[src/rtl/regbank_sequencer_if.sv]
// Command handshake bundle between control logic and the register-bank sequencer.
// The master drives the micro-op and valid; the slave returns ready.
interface regbank_sequencer_if #(
  parameter int WIDTH  = 8,
  parameter int ADDR_W = 3
);
  logic              cmd_valid;
  logic              cmd_ready;
  logic [2:0]        cmd_op;
  logic [ADDR_W-1:0] cmd_rd;
  logic [ADDR_W-1:0] cmd_rs1;
  logic [ADDR_W-1:0] cmd_rs2;
  logic [WIDTH-1:0]  cmd_imm;

  modport master (
    output cmd_valid,
    output cmd_op,
    output cmd_rd,
    output cmd_rs1,
    output cmd_rs2,
    output cmd_imm,
    input  cmd_ready
  );

  modport slave (
    input  cmd_valid,
    input  cmd_op,
    input  cmd_rd,
    input  cmd_rs1,
    input  cmd_rs2,
    input  cmd_imm,
    output cmd_ready
  );
endinterface

[src/rtl/regbank_sequencer.sv]
// Serialised micro-op initiator for the 2R/1W register bank:
// IDLE -> READ -> EXEC -> WRITE, one command per four cycles.
module regbank_sequencer #(
  parameter int WIDTH  = 8,
  parameter int ADDR_W = 3
) (
  input  logic              clk,
  input  logic              rst,
  regbank_sequencer_if.slave cmd,
  output logic [ADDR_W-1:0] reg_addr_1,
  output logic [ADDR_W-1:0] reg_addr_2,
  input  logic [WIDTH-1:0]  reg_data_1,
  input  logic [WIDTH-1:0]  reg_data_2,
  output logic              write_enable,
  output logic [ADDR_W-1:0] write_addr,
  output logic [WIDTH-1:0]  write_data,
  output logic [WIDTH-1:0]  result,
  output logic              flag_zero,
  output logic              flag_carry,
  output logic              done
);

  typedef enum logic [1:0] {
    IDLE,
    READ,
    EXEC,
    WRITE
  } state_t;

  localparam logic [2:0] OP_ADD = 3'b000;
  localparam logic [2:0] OP_SUB = 3'b001;
  localparam logic [2:0] OP_AND = 3'b010;
  localparam logic [2:0] OP_OR  = 3'b011;
  localparam logic [2:0] OP_XOR = 3'b100;
  localparam logic [2:0] OP_MOV = 3'b101;
  localparam logic [2:0] OP_LDI = 3'b110;
  localparam logic [2:0] OP_SLT = 3'b111;

  state_t            state_q, state_d;
  logic              accept;
  logic [2:0]        op_q;
  logic [ADDR_W-1:0] rd_q, rs1_q, rs2_q;
  logic [WIDTH-1:0]  imm_q;
  logic [WIDTH-1:0]  a_q, b_q;
  logic [WIDTH-1:0]  res_q;
  logic              zero_q, carry_q;
  logic [ADDR_W-1:0] wa_q;
  logic [WIDTH-1:0]  wd_q;
  logic [WIDTH-1:0]  alu_res;
  logic              alu_carry;
  logic [WIDTH:0]    sum;
  logic [WIDTH:0]    diff;

  assign cmd.cmd_ready = (state_q == IDLE) && !rst;
  assign accept        = (state_q == IDLE) && cmd.cmd_valid;

  always_ff @(posedge clk) begin
    if (rst) state_q <= IDLE;
    else     state_q <= state_d;
  end

  always_comb begin
    state_d = state_q;
    unique case (state_q)
      IDLE:  if (cmd.cmd_valid) state_d = READ;
      READ:  state_d = EXEC;
      EXEC:  state_d = WRITE;
      WRITE: state_d = IDLE;
      default: state_d = IDLE;
    endcase
  end

  always_ff @(posedge clk) begin
    if (rst) begin
      op_q  <= '0;
      rd_q  <= '0;
      rs1_q <= '0;
      rs2_q <= '0;
      imm_q <= '0;
    end else if (accept) begin
      op_q  <= cmd.cmd_op;
      rd_q  <= cmd.cmd_rd;
      rs1_q <= cmd.cmd_rs1;
      rs2_q <= cmd.cmd_rs2;
      imm_q <= cmd.cmd_imm;
    end
  end

  // Read addresses come straight from the latched fields, so they
  // hold between commands without extra registers.
  assign reg_addr_1 = rs1_q;
  assign reg_addr_2 = rs2_q;

  always_ff @(posedge clk) begin
    if (rst) begin
      a_q <= '0;
      b_q <= '0;
    end else if (state_q == READ) begin
      a_q <= reg_data_1;
      b_q <= reg_data_2;
    end
  end

  assign sum  = {1'b0, a_q} + {1'b0, b_q};
  assign diff = {1'b0, a_q} - {1'b0, b_q};

  always_comb begin
    alu_res   = '0;
    alu_carry = 1'b0;
    unique case (op_q)
      OP_ADD: begin
        alu_res   = sum[WIDTH-1:0];
        alu_carry = sum[WIDTH];
      end
      OP_SUB: begin
        alu_res   = diff[WIDTH-1:0];
        alu_carry = diff[WIDTH];
      end
      OP_AND: alu_res = a_q & b_q;
      OP_OR:  alu_res = a_q | b_q;
      OP_XOR: alu_res = a_q ^ b_q;
      OP_MOV: alu_res = a_q;
      OP_LDI: alu_res = imm_q;
      OP_SLT: alu_res = {{(WIDTH-1){1'b0}}, diff[WIDTH]};
      default: alu_res = '0;
    endcase
  end

  always_ff @(posedge clk) begin
    if (rst) begin
      res_q   <= '0;
      zero_q  <= 1'b0;
      carry_q <= 1'b0;
    end else if (state_q == EXEC) begin
      res_q   <= alu_res;
      zero_q  <= (alu_res == '0);
      carry_q <= alu_carry;
    end
  end

  assign result     = res_q;
  assign flag_zero  = zero_q;
  assign flag_carry = carry_q;

  // Write port shows rd/result during WRITE and keeps them afterwards.
  always_ff @(posedge clk) begin
    if (rst) begin
      wa_q <= '0;
      wd_q <= '0;
    end else if (state_q == WRITE) begin
      wa_q <= rd_q;
      wd_q <= res_q;
    end
  end

  assign done         = (state_q == WRITE);
  assign write_enable = (state_q == WRITE) && (rd_q != '0);
  assign write_addr   = (state_q == WRITE) ? rd_q : wa_q;
  assign write_data   = (state_q == WRITE) ? res_q : wd_q;

endmodule

[src/flat_wrapper.sv]
// flat-port wrapper written by rule: the top's interface ports become plain ports
module regbank_sequencer_flat 
#(
  parameter int WIDTH  = 8,
  parameter int ADDR_W = 3
)
  (clk, rst, reg_addr_1, reg_addr_2, reg_data_1, reg_data_2, write_enable, write_addr, write_data, result, flag_zero, flag_carry, done, cmd_cmd_valid, cmd_cmd_op, cmd_cmd_rd, cmd_cmd_rs1, cmd_cmd_rs2, cmd_cmd_imm, cmd_cmd_ready);
  regbank_sequencer_if #(.WIDTH(WIDTH), .ADDR_W(ADDR_W)) cmd_i ();
  input  logic clk;
  input  logic rst;
  output logic [ADDR_W-1:0] reg_addr_1;
  output logic [ADDR_W-1:0] reg_addr_2;
  input  logic [WIDTH-1:0] reg_data_1;
  input  logic [WIDTH-1:0] reg_data_2;
  output logic write_enable;
  output logic [ADDR_W-1:0] write_addr;
  output logic [WIDTH-1:0] write_data;
  output logic [WIDTH-1:0] result;
  output logic flag_zero;
  output logic flag_carry;
  output logic done;
  input wire logic [$bits(cmd_i.cmd_valid)-1:0] cmd_cmd_valid;
  input wire logic [$bits(cmd_i.cmd_op)-1:0] cmd_cmd_op;
  input wire logic [$bits(cmd_i.cmd_rd)-1:0] cmd_cmd_rd;
  input wire logic [$bits(cmd_i.cmd_rs1)-1:0] cmd_cmd_rs1;
  input wire logic [$bits(cmd_i.cmd_rs2)-1:0] cmd_cmd_rs2;
  input wire logic [$bits(cmd_i.cmd_imm)-1:0] cmd_cmd_imm;
  output wire logic [$bits(cmd_i.cmd_ready)-1:0] cmd_cmd_ready;
  assign cmd_i.cmd_valid = cmd_cmd_valid;
  assign cmd_i.cmd_op = cmd_cmd_op;
  assign cmd_i.cmd_rd = cmd_cmd_rd;
  assign cmd_i.cmd_rs1 = cmd_cmd_rs1;
  assign cmd_i.cmd_rs2 = cmd_cmd_rs2;
  assign cmd_i.cmd_imm = cmd_cmd_imm;
  assign cmd_cmd_ready = cmd_i.cmd_ready;
  regbank_sequencer #(.WIDTH(WIDTH), .ADDR_W(ADDR_W)) u_core (.clk(clk), .rst(rst), .cmd(cmd_i), .reg_addr_1(reg_addr_1), .reg_addr_2(reg_addr_2), .reg_data_1(reg_data_1), .reg_data_2(reg_data_2), .write_enable(write_enable), .write_addr(write_addr), .write_data(write_data), .result(result), .flag_zero(flag_zero), .flag_carry(flag_carry), .done(done));
endmodule
[config.mk]
export PLATFORM = ihp-sg13g2
export DESIGN_NAME = regbank_sequencer_flat
export DESIGN_NICKNAME = d
export VERILOG_FILES = /design/src/rtl/regbank_sequencer_if.sv /design/src/rtl/regbank_sequencer.sv /design/src/flat_wrapper.sv
export SDC_FILE = /design/constraint.sdc
export NUM_CORES = 1
export LEC_CHECK = 0
export BUFFER_PORTS_ARGS = -buffer_cell sg13g2_buf_4
export CORE_AREA = 20 20 154 131
export CTS_BUF_LIST = sg13g2_buf_4 sg13g2_buf_8
export CTS_CLUSTER_SIZE = 7
export DETAILED_ROUTE_END_ITERATION = 6
export DIE_AREA = 0 0 174 151
export GPL_ROUTABILITY_DRIVEN = 1
export GPL_TIMING_DRIVEN = 1
export PLACE_DENSITY = 0.72
export SLEW_MARGIN = 20
export SYNTH_ARGS = -nofsm -noshare
export SYNTH_HDL_FRONTEND = slang
export SYNTH_SLANG_ARGS = --single-unit
[constraint.sdc]
create_clock -name clk -period 3.98 [get_ports clk]
set_input_delay 0.199 -clock clk [delete_from_list [all_inputs] [get_ports clk]]
set_output_delay 0.199 -clock clk [all_outputs]
set_load 0.1 [all_outputs]
[ihp-sg13g2_excerpts/config.mk]
# Some lines of ihp-sg13g2/config.mk
# The design's config.mk overrides what is set with ?=.
export DONT_USE_CELLS += \
sg13g2_lgcp_1 \
sg13g2_sighold \
sg13g2_slgcp_1 \
sg13g2_dfrbp_2
export IO_PLACER_V ?= Metal2
export IO_PLACER_H ?= Metal3
export MIN_ROUTING_LAYER    ?= Metal2
export MAX_ROUTING_LAYER    ?= Metal5
[ihp-sg13g2_excerpts/tech.lef]
# Some lines of ihp-sg13g2/lef/sg13g2_tech.lef
LAYER Metal1
  TYPE ROUTING ;
  DIRECTION HORIZONTAL ;
  PITCH 0.42 ;
  WIDTH 0.16 ;
END Metal1
LAYER Metal2
  TYPE ROUTING ;
  DIRECTION VERTICAL ;
  PITCH 0.48 ;
  WIDTH 0.20 ;
END Metal2
LAYER Metal3
  TYPE ROUTING ;
  DIRECTION HORIZONTAL ;
  PITCH 0.42 ;
  WIDTH 0.20 ;
END Metal3
LAYER Metal4
  TYPE ROUTING ;
  DIRECTION VERTICAL ;
  PITCH 0.48 ;
  WIDTH 0.20 ;
END Metal4
LAYER Metal5
  TYPE ROUTING ;
  DIRECTION HORIZONTAL ;
  PITCH 0.42 ;
  WIDTH 0.20 ;
END Metal5
# Some lines of ihp-sg13g2/lef/sg13g2_stdcell.lef
SITE CoreSite
  CLASS CORE ;
  SIZE 0.48 BY 3.78 ;
END CoreSite
[ihp-sg13g2_excerpts/setRC.tcl]
# Some lines of ihp-sg13g2/setRC.tcl
# kohm/um and pF/um, for estimates until the routed wires are extracted.
set_layer_rc -layer Metal2 -resistance 2.53519E-03 -capacitance 1.69121E-04
set_layer_rc -layer Metal3 -resistance 1.54329E-03 -capacitance 1.82832E-04
set_layer_rc -layer Metal4 -resistance 6.31424E-04 -capacitance 1.66454E-04
set_layer_rc -layer Metal5 -resistance 6.84051E-04 -capacitance 8.57431E-05
set_wire_rc -signal -resistance 2.07259E-03 -capacitance 1.73072E-04
set_wire_rc -clock -resistance 2.48603E-03 -capacitance 1.44812E-04
[ihp-sg13g2_excerpts/cells.lib]
/* Parts of the Liberty data used for synthesis and timing (excerpt, values as in the source).
   Cells: for some kinds of gate, the type with the most total area after synthesis. It also covers
   part of the worst setup path after layout. Some of that path's arcs have their delay table, with
   only the index points near the path's slews and loads. Where several tables fit an arc's edges,
   the slowest sets its delay; tables that set no delay on this path are left out. Everything else
   is left out. */
/* ihp-sg13g2/lib/sg13g2_stdcell_typ_1p20V_25C.lib */
library (sg13g2_stdcell_typ_1p20V_25C) {
  delay_model : table_lookup;
  capacitive_load_unit (1,pf);
  leakage_power_unit : "1pW";
  time_unit : "1ns";
  voltage_unit : "1V";
  input_threshold_pct_fall : 50;
  input_threshold_pct_rise : 50;
  nom_temperature : 25;
  nom_voltage : 1.2;
  output_threshold_pct_fall : 50;
  output_threshold_pct_rise : 50;
  slew_lower_threshold_pct_fall : 20;
  slew_lower_threshold_pct_rise : 20;
  slew_upper_threshold_pct_fall : 80;
  slew_upper_threshold_pct_rise : 80;
  operating_conditions (sg13g2_stdcell_typ_1p20V_25C) {
    process : 1;
    temperature : 25;
    voltage : 1.2;
  }
  lu_table_template (TIMING_DELAY_7x7ds1) {
    variable_1 : input_net_transition;
    variable_2 : total_output_net_capacitance;
  }
  cell (sg13g2_a21oi_1) {
    area : 9.072;
    cell_leakage_power : 114.477;
    pin (Y) {
      direction : "output";
      function : "!((A1*A2)+B1)";
    }
    pin (A1) {
      direction : "input";
      capacitance : 0.00301392;
    }
    pin (A2) {
      direction : "input";
      capacitance : 0.00304949;
    }
    pin (B1) {
      direction : "input";
      capacitance : 0.00287829;
    }
  }
  cell (sg13g2_a22oi_1) {
    area : 10.8486;
    pin (Y) {
      direction : "output";
      function : "!((A1*A2)+(B1*B2))";
      timing () {
        related_pin : "A1";
        timing_sense : negative_unate;
        timing_type : combinational;
        when : "(A2 * B1)";
        cell_rise (TIMING_DELAY_7x7ds1) {
          index_1 ("0.0186, 0.0966");
          index_2 ("0.001, 0.0234");
          values ( \
            "0.0540753, 0.18555", \
            "0.082028, 0.218856" \
          );
        }
      }
    }
    pin (A1) {
      direction : "input";
      capacitance : 0.00310361;
    }
    pin (A2) {
      direction : "input";
      capacitance : 0.00309569;
    }
    pin (B1) {
      direction : "input";
      capacitance : 0.00303787;
    }
    pin (B2) {
      direction : "input";
      capacitance : 0.00301539;
    }
  }
  cell (sg13g2_buf_1) {
    area : 7.2576;
    pin (X) {
      direction : "output";
      function : "A";
      timing () {
        related_pin : "A";
        timing_sense : positive_unate;
        timing_type : combinational;
        cell_rise (TIMING_DELAY_7x7ds1) {
          index_1 ("0.0186, 0.0966");
          index_2 ("0.0234, 0.039, 0.0648");
          values ( \
            "0.115315, 0.158891, 0.230819", \
            "0.149228, 0.192875, 0.26469" \
          );
        }
      }
    }
    pin (A) {
      direction : "input";
      capacitance : 0.00226339;
    }
  }
  cell (sg13g2_dfrbpq_1) {
    area : 48.9888;
    cell_leakage_power : 510.516;
    pin (Q) {
      direction : "output";
      function : "IQ";
      timing () {
        related_pin : "CLK";
        timing_sense : non_unate;
        timing_type : rising_edge;
        cell_rise (TIMING_DELAY_7x7ds1) {
          index_1 ("0.0186, 0.0966");
          index_2 ("0.001, 0.0234, 0.039");
          values ( \
            "0.156312, 0.221556, 0.264872", \
            "0.193883, 0.259702, 0.303134" \
          );
        }
      }
    }
    pin (CLK) {
      direction : "input";
      capacitance : 0.00276968;
    }
    pin (D) {
      direction : "input";
      capacitance : 0.00141962;
    }
    pin (RESET_B) {
      direction : "input";
      capacitance : 0.00508666;
    }
    ff (IQ,IQN) {
      clear : "RESET_B'";
      clocked_on : "CLK";
      next_state : "D";
    }
  }
  cell (sg13g2_mux2_1) {
    area : 18.144;
    cell_leakage_power : 246.339;
    pin (X) {
      direction : "output";
      function : "(!S*A0)+(S*A1)";
      timing () {
        related_pin : "S";
        timing_sense : negative_unate;
        timing_type : combinational;
        when : "(A0 * !A1)";
        cell_fall (TIMING_DELAY_7x7ds1) {
          index_1 ("0.174, 0.3294");
          index_2 ("0.001, 0.0234");
          values ( \
            "0.193266, 0.259153", \
            "0.223782, 0.289763" \
          );
        }
      }
    }
    pin (A0) {
      direction : "input";
      capacitance : 0.00278055;
    }
    pin (A1) {
      direction : "input";
      capacitance : 0.00288461;
    }
    pin (S) {
      direction : "input";
      capacitance : 0.00505031;
    }
  }
  cell (sg13g2_nand2_1) {
    area : 7.2576;
    cell_leakage_power : 81.2456;
    pin (Y) {
      direction : "output";
      function : "!(A*B)";
    }
    pin (A) {
      direction : "input";
      capacitance : 0.00288593;
    }
    pin (B) {
      direction : "input";
      capacitance : 0.00297812;
    }
  }
  cell (sg13g2_nand4_1) {
    area : 10.8864;
    pin (Y) {
      direction : "output";
      function : "!(A*B*C*D)";
      timing () {
        related_pin : "C";
        timing_sense : negative_unate;
        timing_type : combinational;
        cell_fall (TIMING_DELAY_7x7ds1) {
          index_1 ("0.174, 0.3294");
          index_2 ("0.001, 0.0234");
          values ( \
            "0.122763, 0.31317", \
            "0.149237, 0.359991" \
          );
        }
      }
    }
    pin (A) {
      direction : "input";
      capacitance : 0.00287103;
    }
    pin (B) {
      direction : "input";
      capacitance : 0.00301034;
    }
    pin (C) {
      direction : "input";
      capacitance : 0.00302907;
    }
    pin (D) {
      direction : "input";
      capacitance : 0.00299934;
    }
  }
  cell (sg13g2_o21ai_1) {
    area : 9.072;
    cell_leakage_power : 126.64;
    pin (Y) {
      direction : "output";
      function : "!((A1+A2)*B1)";
      timing () {
        related_pin : "A2";
        timing_sense : negative_unate;
        timing_type : combinational;
        cell_rise (TIMING_DELAY_7x7ds1) {
          index_1 ("0.0966, 0.174");
          index_2 ("0.001, 0.0234");
          values ( \
            "0.0878974, 0.251992", \
            "0.108542, 0.286795" \
          );
        }
      }
    }
    pin (A1) {
      direction : "input";
      capacitance : 0.00337155;
    }
    pin (A2) {
      direction : "input";
      capacitance : 0.0033406;
    }
    pin (B1) {
      direction : "input";
      capacitance : 0.00320963;
    }
  }
  cell (sg13g2_or4_1) {
    area : 14.5152;
    pin (X) {
      direction : "output";
      function : "(A+B+C+D)";
      timing () {
        related_pin : "D";
        timing_sense : positive_unate;
        timing_type : combinational;
        cell_fall (TIMING_DELAY_7x7ds1) {
          index_1 ("0.0966, 0.174");
          index_2 ("0.001, 0.0234");
          values ( \
            "0.166576, 0.253652", \
            "0.190548, 0.278023" \
          );
        }
      }
    }
    pin (A) {
      direction : "input";
      capacitance : 0.00258785;
    }
    pin (B) {
      direction : "input";
      capacitance : 0.00249715;
    }
    pin (C) {
      direction : "input";
      capacitance : 0.00246439;
    }
    pin (D) {
      direction : "input";
      capacitance : 0.00238229;
    }
  }
}
---- Yosys cells after proc, flatten, opt, wreduce, memory -nomap -nowiden ----
Index checks and enable logic that the tools add are counted.
storage, ports and cells
  flip-flop bits (word level) ............. 59
  input bits .............................. 39
  output and inout port bits .............. 30
  logic and storage cells ................. 43
operators by class
  add/sub/neg operators ................... 2
  equality and inequality tests ........... 11
  multiplexer cells ....................... 6
  bitwise gates (word level) .............. 3
  reduce and logical (&&, ||, !) cells .... 8
operator list
  cell                                            number
  one-hot mux 8 bit (8 select lines)              1
  == test 3 bit (second input constant)           4
  adder 8 x 8 -> 9 bit                            1
  subtractor 8 x 8 -> 9 bit                       1
  bitwise AND 8 bit                               1
  zero test 8 bit                                 1
  two-way mux 8 bit                               1
  OR 8 bit                                        1
  one-hot mux 2 bit (4 select lines)              1
  bitwise XOR 8 bit                               1
  == test 3 x 2 -> 1 bit (second input constant)  2
  == test 2 bit (second input constant)           2
  == test 3 x 1 -> 1 bit (second input constant)  1
  logical AND 1 bit                               3
  zero test 3 bit                                 1
  two-way mux 3 bit                               1
  nonzero test 3 bit                              1
  == test 2 x 1 -> 1 bit (second input constant)  1
  zero test 2 bit                                 1
  two-way mux 2 bit                               1
  inequality test 2 bit (second input constant)   1
  one-hot mux 1 bit (2 select lines)              1
  zero test 1 bit                                 1

---- Logic depth before layout (Yosys ltp) ----
  depth in word-level cells ............... 3
  mapped depth ............................ 10
  depth with buffers taken out ............ 8

---- Worst setup path after synthesis ----
Ideal clock, no wire load.
  path type ............................... register -> register
  start point ............................. register u_core.b_q[0]
  end point ............................... register u_core.zero_q (netlist: u_core.flag_zero)
  library setup time ...................... 0.129 ns
  arrival time ............................ 1.407 ns
  required time ........................... 3.851 ns
  path slack .............................. 2.443 ns
  stages on the path, launching flop included .. 10
  buffers on the path ..................... 1
  clock period less this slack ............ 1.537 ns
  path through ............................ dfrbpq_1 buf_16 a22oi_1 or4_1 a22oi_1 mux2_1 or2_1 a221oi_1 nand4_1 o21ai_1
between the ends
  longest elaborated chain between the ends .. 3
  elaborated cells on any way between the ends .. 7
  classes of those cells .................. add/sub: 2; mux: 1; bitwise: 3; reduce/logical: 1
RTL lines
  what                                                     RTL line                  source
  start: declaration                                       regbank_sequencer.sv:44   logic [WIDTH-1:0] a_q, b_q;
  start signal: assignment                                 regbank_sequencer.sv:100  b_q <= reg_data_2;
  subtractor 8 x 8 -> 9 bit, or another cell as far along  regbank_sequencer.sv:105  assign diff = {1'b0, a_q} - {1'b0, b_q};
  one-hot mux 8 bit (8 select lines) *                     regbank_sequencer.sv:110  unique case (op_q)
  zero test 8 bit *                                        regbank_sequencer.sv:136  zero_q <= (alu_res == '0);
  end signal: assignment                                   regbank_sequencer.sv:136
  end: declaration                                         regbank_sequencer.sv:46   logic zero_q, carry_q;
Every way passes the cells marked *; elsewhere a longest branch is shown, timed or not.
A chain may end at the register's enable or synchronous reset.

---- Final worst setup path ----
Ends and elaborated chain as after synthesis.

---- Use of the excerpt's cells after synthesis ----
cells by type
  library cell      number  area of all instances (sq um)
  dfrbpq_1          59      2890.3
  nand2_1           99      718.5
  a21oi_1           55      499.0
  o21ai_1           37      335.7
  mux2_1            17      308.4
  buf_1             26      188.7
  a22oi_1           11      119.3
  or4_1             3       43.5
  nand4_1           2       21.8
  other types (26)  180     1948.7
  all cells         489     7073.9

---- Cell delays on the worst setup path of the routed design ----
Loads are pin plus wire capacitance. Wire resistance can move a delay away from a plain table lookup.
start of the path
  path type ............................... register -> register
  clock arrival at the launching flip-flop .. 0.3278 ns
arc by arc
  library cell  timing arc  transitions  input wire delay (ns)  slew at the input (ns)  fanout  output load (pF)  cell delay (ns)
  dfrbpq_1      CLK->Q      rise->rise   0.0000                 0.0304                  2       0.0071            0.1797
  buf_1         A->X        rise->rise   0.0000                 0.0391                  8       0.0326            0.1498
  a22oi_1       A2->Y       rise->fall   0.0002                 0.1384                  4       0.0164            0.1642
  or4_1         D->X        fall->fall   0.0002                 0.1337                  3       0.0126            0.2231
  a22oi_1       A1->Y       fall->rise   0.0001                 0.0724                  4       0.0231            0.2062
  mux2_1        S->X        rise->fall   0.0005                 0.2231                  1       0.0029            0.2085
  or2_1         B->X        fall->fall   0.0000                 0.0374                  1       0.0035            0.1009
  a221oi_1      A1->Y       fall->rise   0.0000                 0.0309                  2       0.0097            0.1889
  nand4_1       C->Y        rise->fall   0.0001                 0.1870                  1       0.0039            0.1501
  o21ai_1       A2->Y       fall->rise   0.0000                 0.1060                  1       0.0038            0.1115
at the end point
  arrival time ............................ 2.0120 ns
  required time ........................... 4.1796 ns
  path slack .............................. 2.1676 ns

==> impl_metrics.toml <==
[global_route]
global_route_wire_length_before_repair_microns = 23000
first_global_vias = 3726
grt_antenna_before_repair = 0
globalRouteOverflowTotal = 0
all_layer_global_routing_usage_pct = 7.64
maximum_number_of_pins_on_one_net_before_global_route_repair = 17

[logic_synthesis]
synth_flop_cell = "sg13g2_dfrbpq_1"
synth-compound-area-share_pct = 16.7
post_synthesis_cell_area_sq_mm = 0.00707
synth_comb_area_leader = "simple AND/OR/NAND/NOR gates"
post_synth_xor_area_fraction_pct = 3.49
synth.ff_latch_count = 59
synth_largest_type_area_fraction_pct = 40.9
yosys-mux-area-fraction_pct = 4.36
ys_seq_area_share_pct = 40.9
synth.yosys.warnings = 1
synth_area_leader_cell = "sg13g2_dfrbpq_1"
number_of_standard_cells_after_synthesis = 489
yosys-top-cells-area = "sg13g2_dfrbpq_1 41%, sg13g2_nand2_1 10%, sg13g2_a21oi_1 7.1%"
synth_top_cells_by_count = "99 x sg13g2_nand2_1, 59 x sg13g2_dfrbpq_1, 55 x sg13g2_a21oi_1, 37 x sg13g2_o21ai_1, 30 x sg13g2_nor2_1"
postSynthAreaPerCell_sq_um = 14.5
yosys.area_share.simple_pct = 25.8
synth.most_common_cell = "sg13g2_nand2_1"
synthDistinctLibCells = 35

[clocking]
h-tree-depth = 4
clock_tree.buffer_depth = 2
clk-insertion-delay-late_ns = 0.33
cts_tree = "built"
cts.sinks = 59
post_cts.repair.setup_buffers = 0
tritoncts.num_buffers = 17
cts_repair_resize_count = 0
cts.hold.buffers_added = 1
cts_root_buf = "sg13g2_buf_4"
clk_pin_slew_worst_paths_ns = 0.04

[power]
ir_drop_mv = 2.22
leakage_nw = 386
power_density_mw_per_mm2 = 182

[detailed_routing]
remaining_drc_errors = 0
post_drt_wl_per_cell_microns = 22.1
detailedRoute.firstPassIterationCount = 4
remaining_number_of_nets_flagged_by_the_antenna_check_after_routing = 0
drt-vias-per-instance = 5.64
routed-via-count = 3592
routed_wirelength_microns = 14100
drt-initial-drc-count = 275

[placement]
io_buffer_count = 68
finalWeightedCongestion = 0.534
detailedPlacementHpwl_microns = 11400
postPlaceCellArea_sq_mm = 0.00825

[critical_path]
crit_type = "reg2reg"
cpMaxStageDelayCell = "sg13g2_or4_1"
cp_startpoint_kind = "flop"
critPathMostFrequentCell = "sg13g2_a22oi_1"
crit_path_end_kind = "flop"
arrival_ns = 2.01
critical_path.max_fanout = 8
worst_ep_required_time_ns = 4.18
crit_path_cell_trace = "buf_1 > a22oi_1 > or4_1 > a22oi_1 > mux2_1 > or2_1 > a221oi_1 > nand4_1 > o21ai_1"
max_stage_delay_ns = 0.22

[status]
outcome = "finished with violations"
failed_checks = "fanout limit"

[timing]
hold_viol = 0
rsz0062_at_grt = "no"
relSlewSlack_pct = 86.4
max_clock_freq_ghz = 0.552
fin_crit_ns = 1.81
transition_time_of_the_tightest_slew_check_pin_ns = 0.340
report.final.slew_viol_count = 0
finClkSkew_ns = 0.00660
max_fanout_violation_count = 1
final-setup-viol-count = 0
period_share_pct = 45.5
setup_tns_ns = 0

[layout]
antenna_cells_inserted = 0
layout-drive-gt1-share_pct = 14.4
layout-area-overhead-vs-synth_pct = 22.8
fin_nets = 673
final_design_area_no_fill_sq_mm = 0.00869

[floorplan]
initial_utilization_pct = 50.1
core_region_area_sq_mm = 0.0141
die_area_sq_mm = 0.0263
io_count = 69
chipWidth_microns = 174
die_y_microns = 151
placementRows = 28
tap-cell-count = 0

[min_path]
worstHoldPathType = "in2reg"

[flow_run]
max_cap_violations = 0
through the flow:
stage                     instances  setup slack [ns]  power, mW  hold slack [ns]  util, %
after global placement          614              2.24       1.10            0.288     58.4
after CTS                       637              2.17       1.60           0.0115     61.5
after global routing            637              2.02       1.65          0.00518     61.5
final                           637              2.17       1.58           0.0360     61.5
after floorplan                 547              2.44       1.05            0.277        -
after detailed placement        614              2.19       1.11            0.290     58.4
layout make-up:
cell class              count  area, sq um
clock buffers              17          392
clock inverters             5         27.2
fillers                   780         5440
inverters                  13         74.4
multi-input cells         372         3560
flip-flops and latches     59         2890
tie cells                  59          428
repair buffers            112         1320
registers in the layout, indices dropped and copies added (netlist names), 2 cells and up:
name               cells
u_core.state_q         2
u_core.reg_addr_2      3
u_core.wa_q            3
u_core.imm_q           8
u_core.wd_q            8
u_core.a_q             8
u_core.result          8
u_core.b_q             8
u_core.op_q            3
u_core.reg_addr_1      3
u_core.rd_q            3
worst max-delay path: cells and delay by family (launching register included):
kind / cells / cell delay, ns
buffers and inverters: 1 / 0.15
multiplexers: 1 / 0.21
AND/OR/NAND/NOR: 3 / 0.47
AO/OA/AOI/OAI: 4 / 0.67
flip-flops: 1 / 0.18
placed cells by master, fill, tap and decap left out:
cell type and count:
sg13g2_xnor2_1 10, sg13g2_nor3_1 12, sg13g2_nor2b_1 14, sg13g2_buf_1 43, sg13g2_a22oi_1 11, sg13g2_or3_2 1
sg13g2_xor2_1 7, sg13g2_dfrbpq_1 59, sg13g2_nand3b_1 3, sg13g2_or3_1 2, sg13g2_a21o_1 3, sg13g2_or2_1 4
sg13g2_nor2_1 30, sg13g2_and3_1 1, sg13g2_inv_1 16, sg13g2_buf_4 69, sg13g2_mux2_1 17, sg13g2_inv_2 2
sg13g2_nand3_1 3, sg13g2_a21oi_1 55, sg13g2_nand2b_1 16, sg13g2_nand4_1 2, sg13g2_or2_2 1, sg13g2_o21ai_1 37
sg13g2_nand2_1 99, sg13g2_buf_8 16, sg13g2_and4_1 2, sg13g2_and2_1 23, sg13g2_tiehi 59, sg13g2_a221oi_1 13
sg13g2_nor2_2 2, sg13g2_dlygate4sd3_1 1, sg13g2_or4_1 3, sg13g2_nor3_2 1
logic make-up after synthesis:
group,Yosys count
flip-flops,59
AO/OA/AOI/OAI,119
other,1
multiplexers,17
AND/OR/NAND/NOR,219
buffers and inverters,57
XOR/XNOR,17
metal layers:
metal | vias up | wire [microns] | global-route usage [%] | part of all wire [%]
Metal1 | 1921 | - | - | -
Metal2 | 1581 | 7400 | 19.6 | 53
Metal3 | 90 | 6220 | 12.0 | 44
Metal4 | 0 | 444 | 0.0720 | 3.2
Metal5 | - | 0 | 0 | 0
path summary, 6_finish.rpt:
path	slack (ns)	startpoint	cells after the start	endpoint
worst max register to register	2.17	u_core.b_q[0]	9	u_core.flag_zero
worst min register to register	0.30	u_core.b_q[0]	2	u_core.b_q[0]
worst min-delay path	0.04	cmd_cmd_rd[2]	3	u_core.rd_q[2]
worst max-delay path	2.17	u_core.b_q[0]	9	u_core.flag_zero
where the power goes:
| part | switching [mW] | internal (mW) |
|---|---|---|
| Clock | 0.173 | 0.306 |
| Sequential | 0.0183 | 0.841 |
| Combinational | 0.152 | 0.0926 |
| Total | 0.344 | 1.24 |
Power figures use the tool's default switching activity.
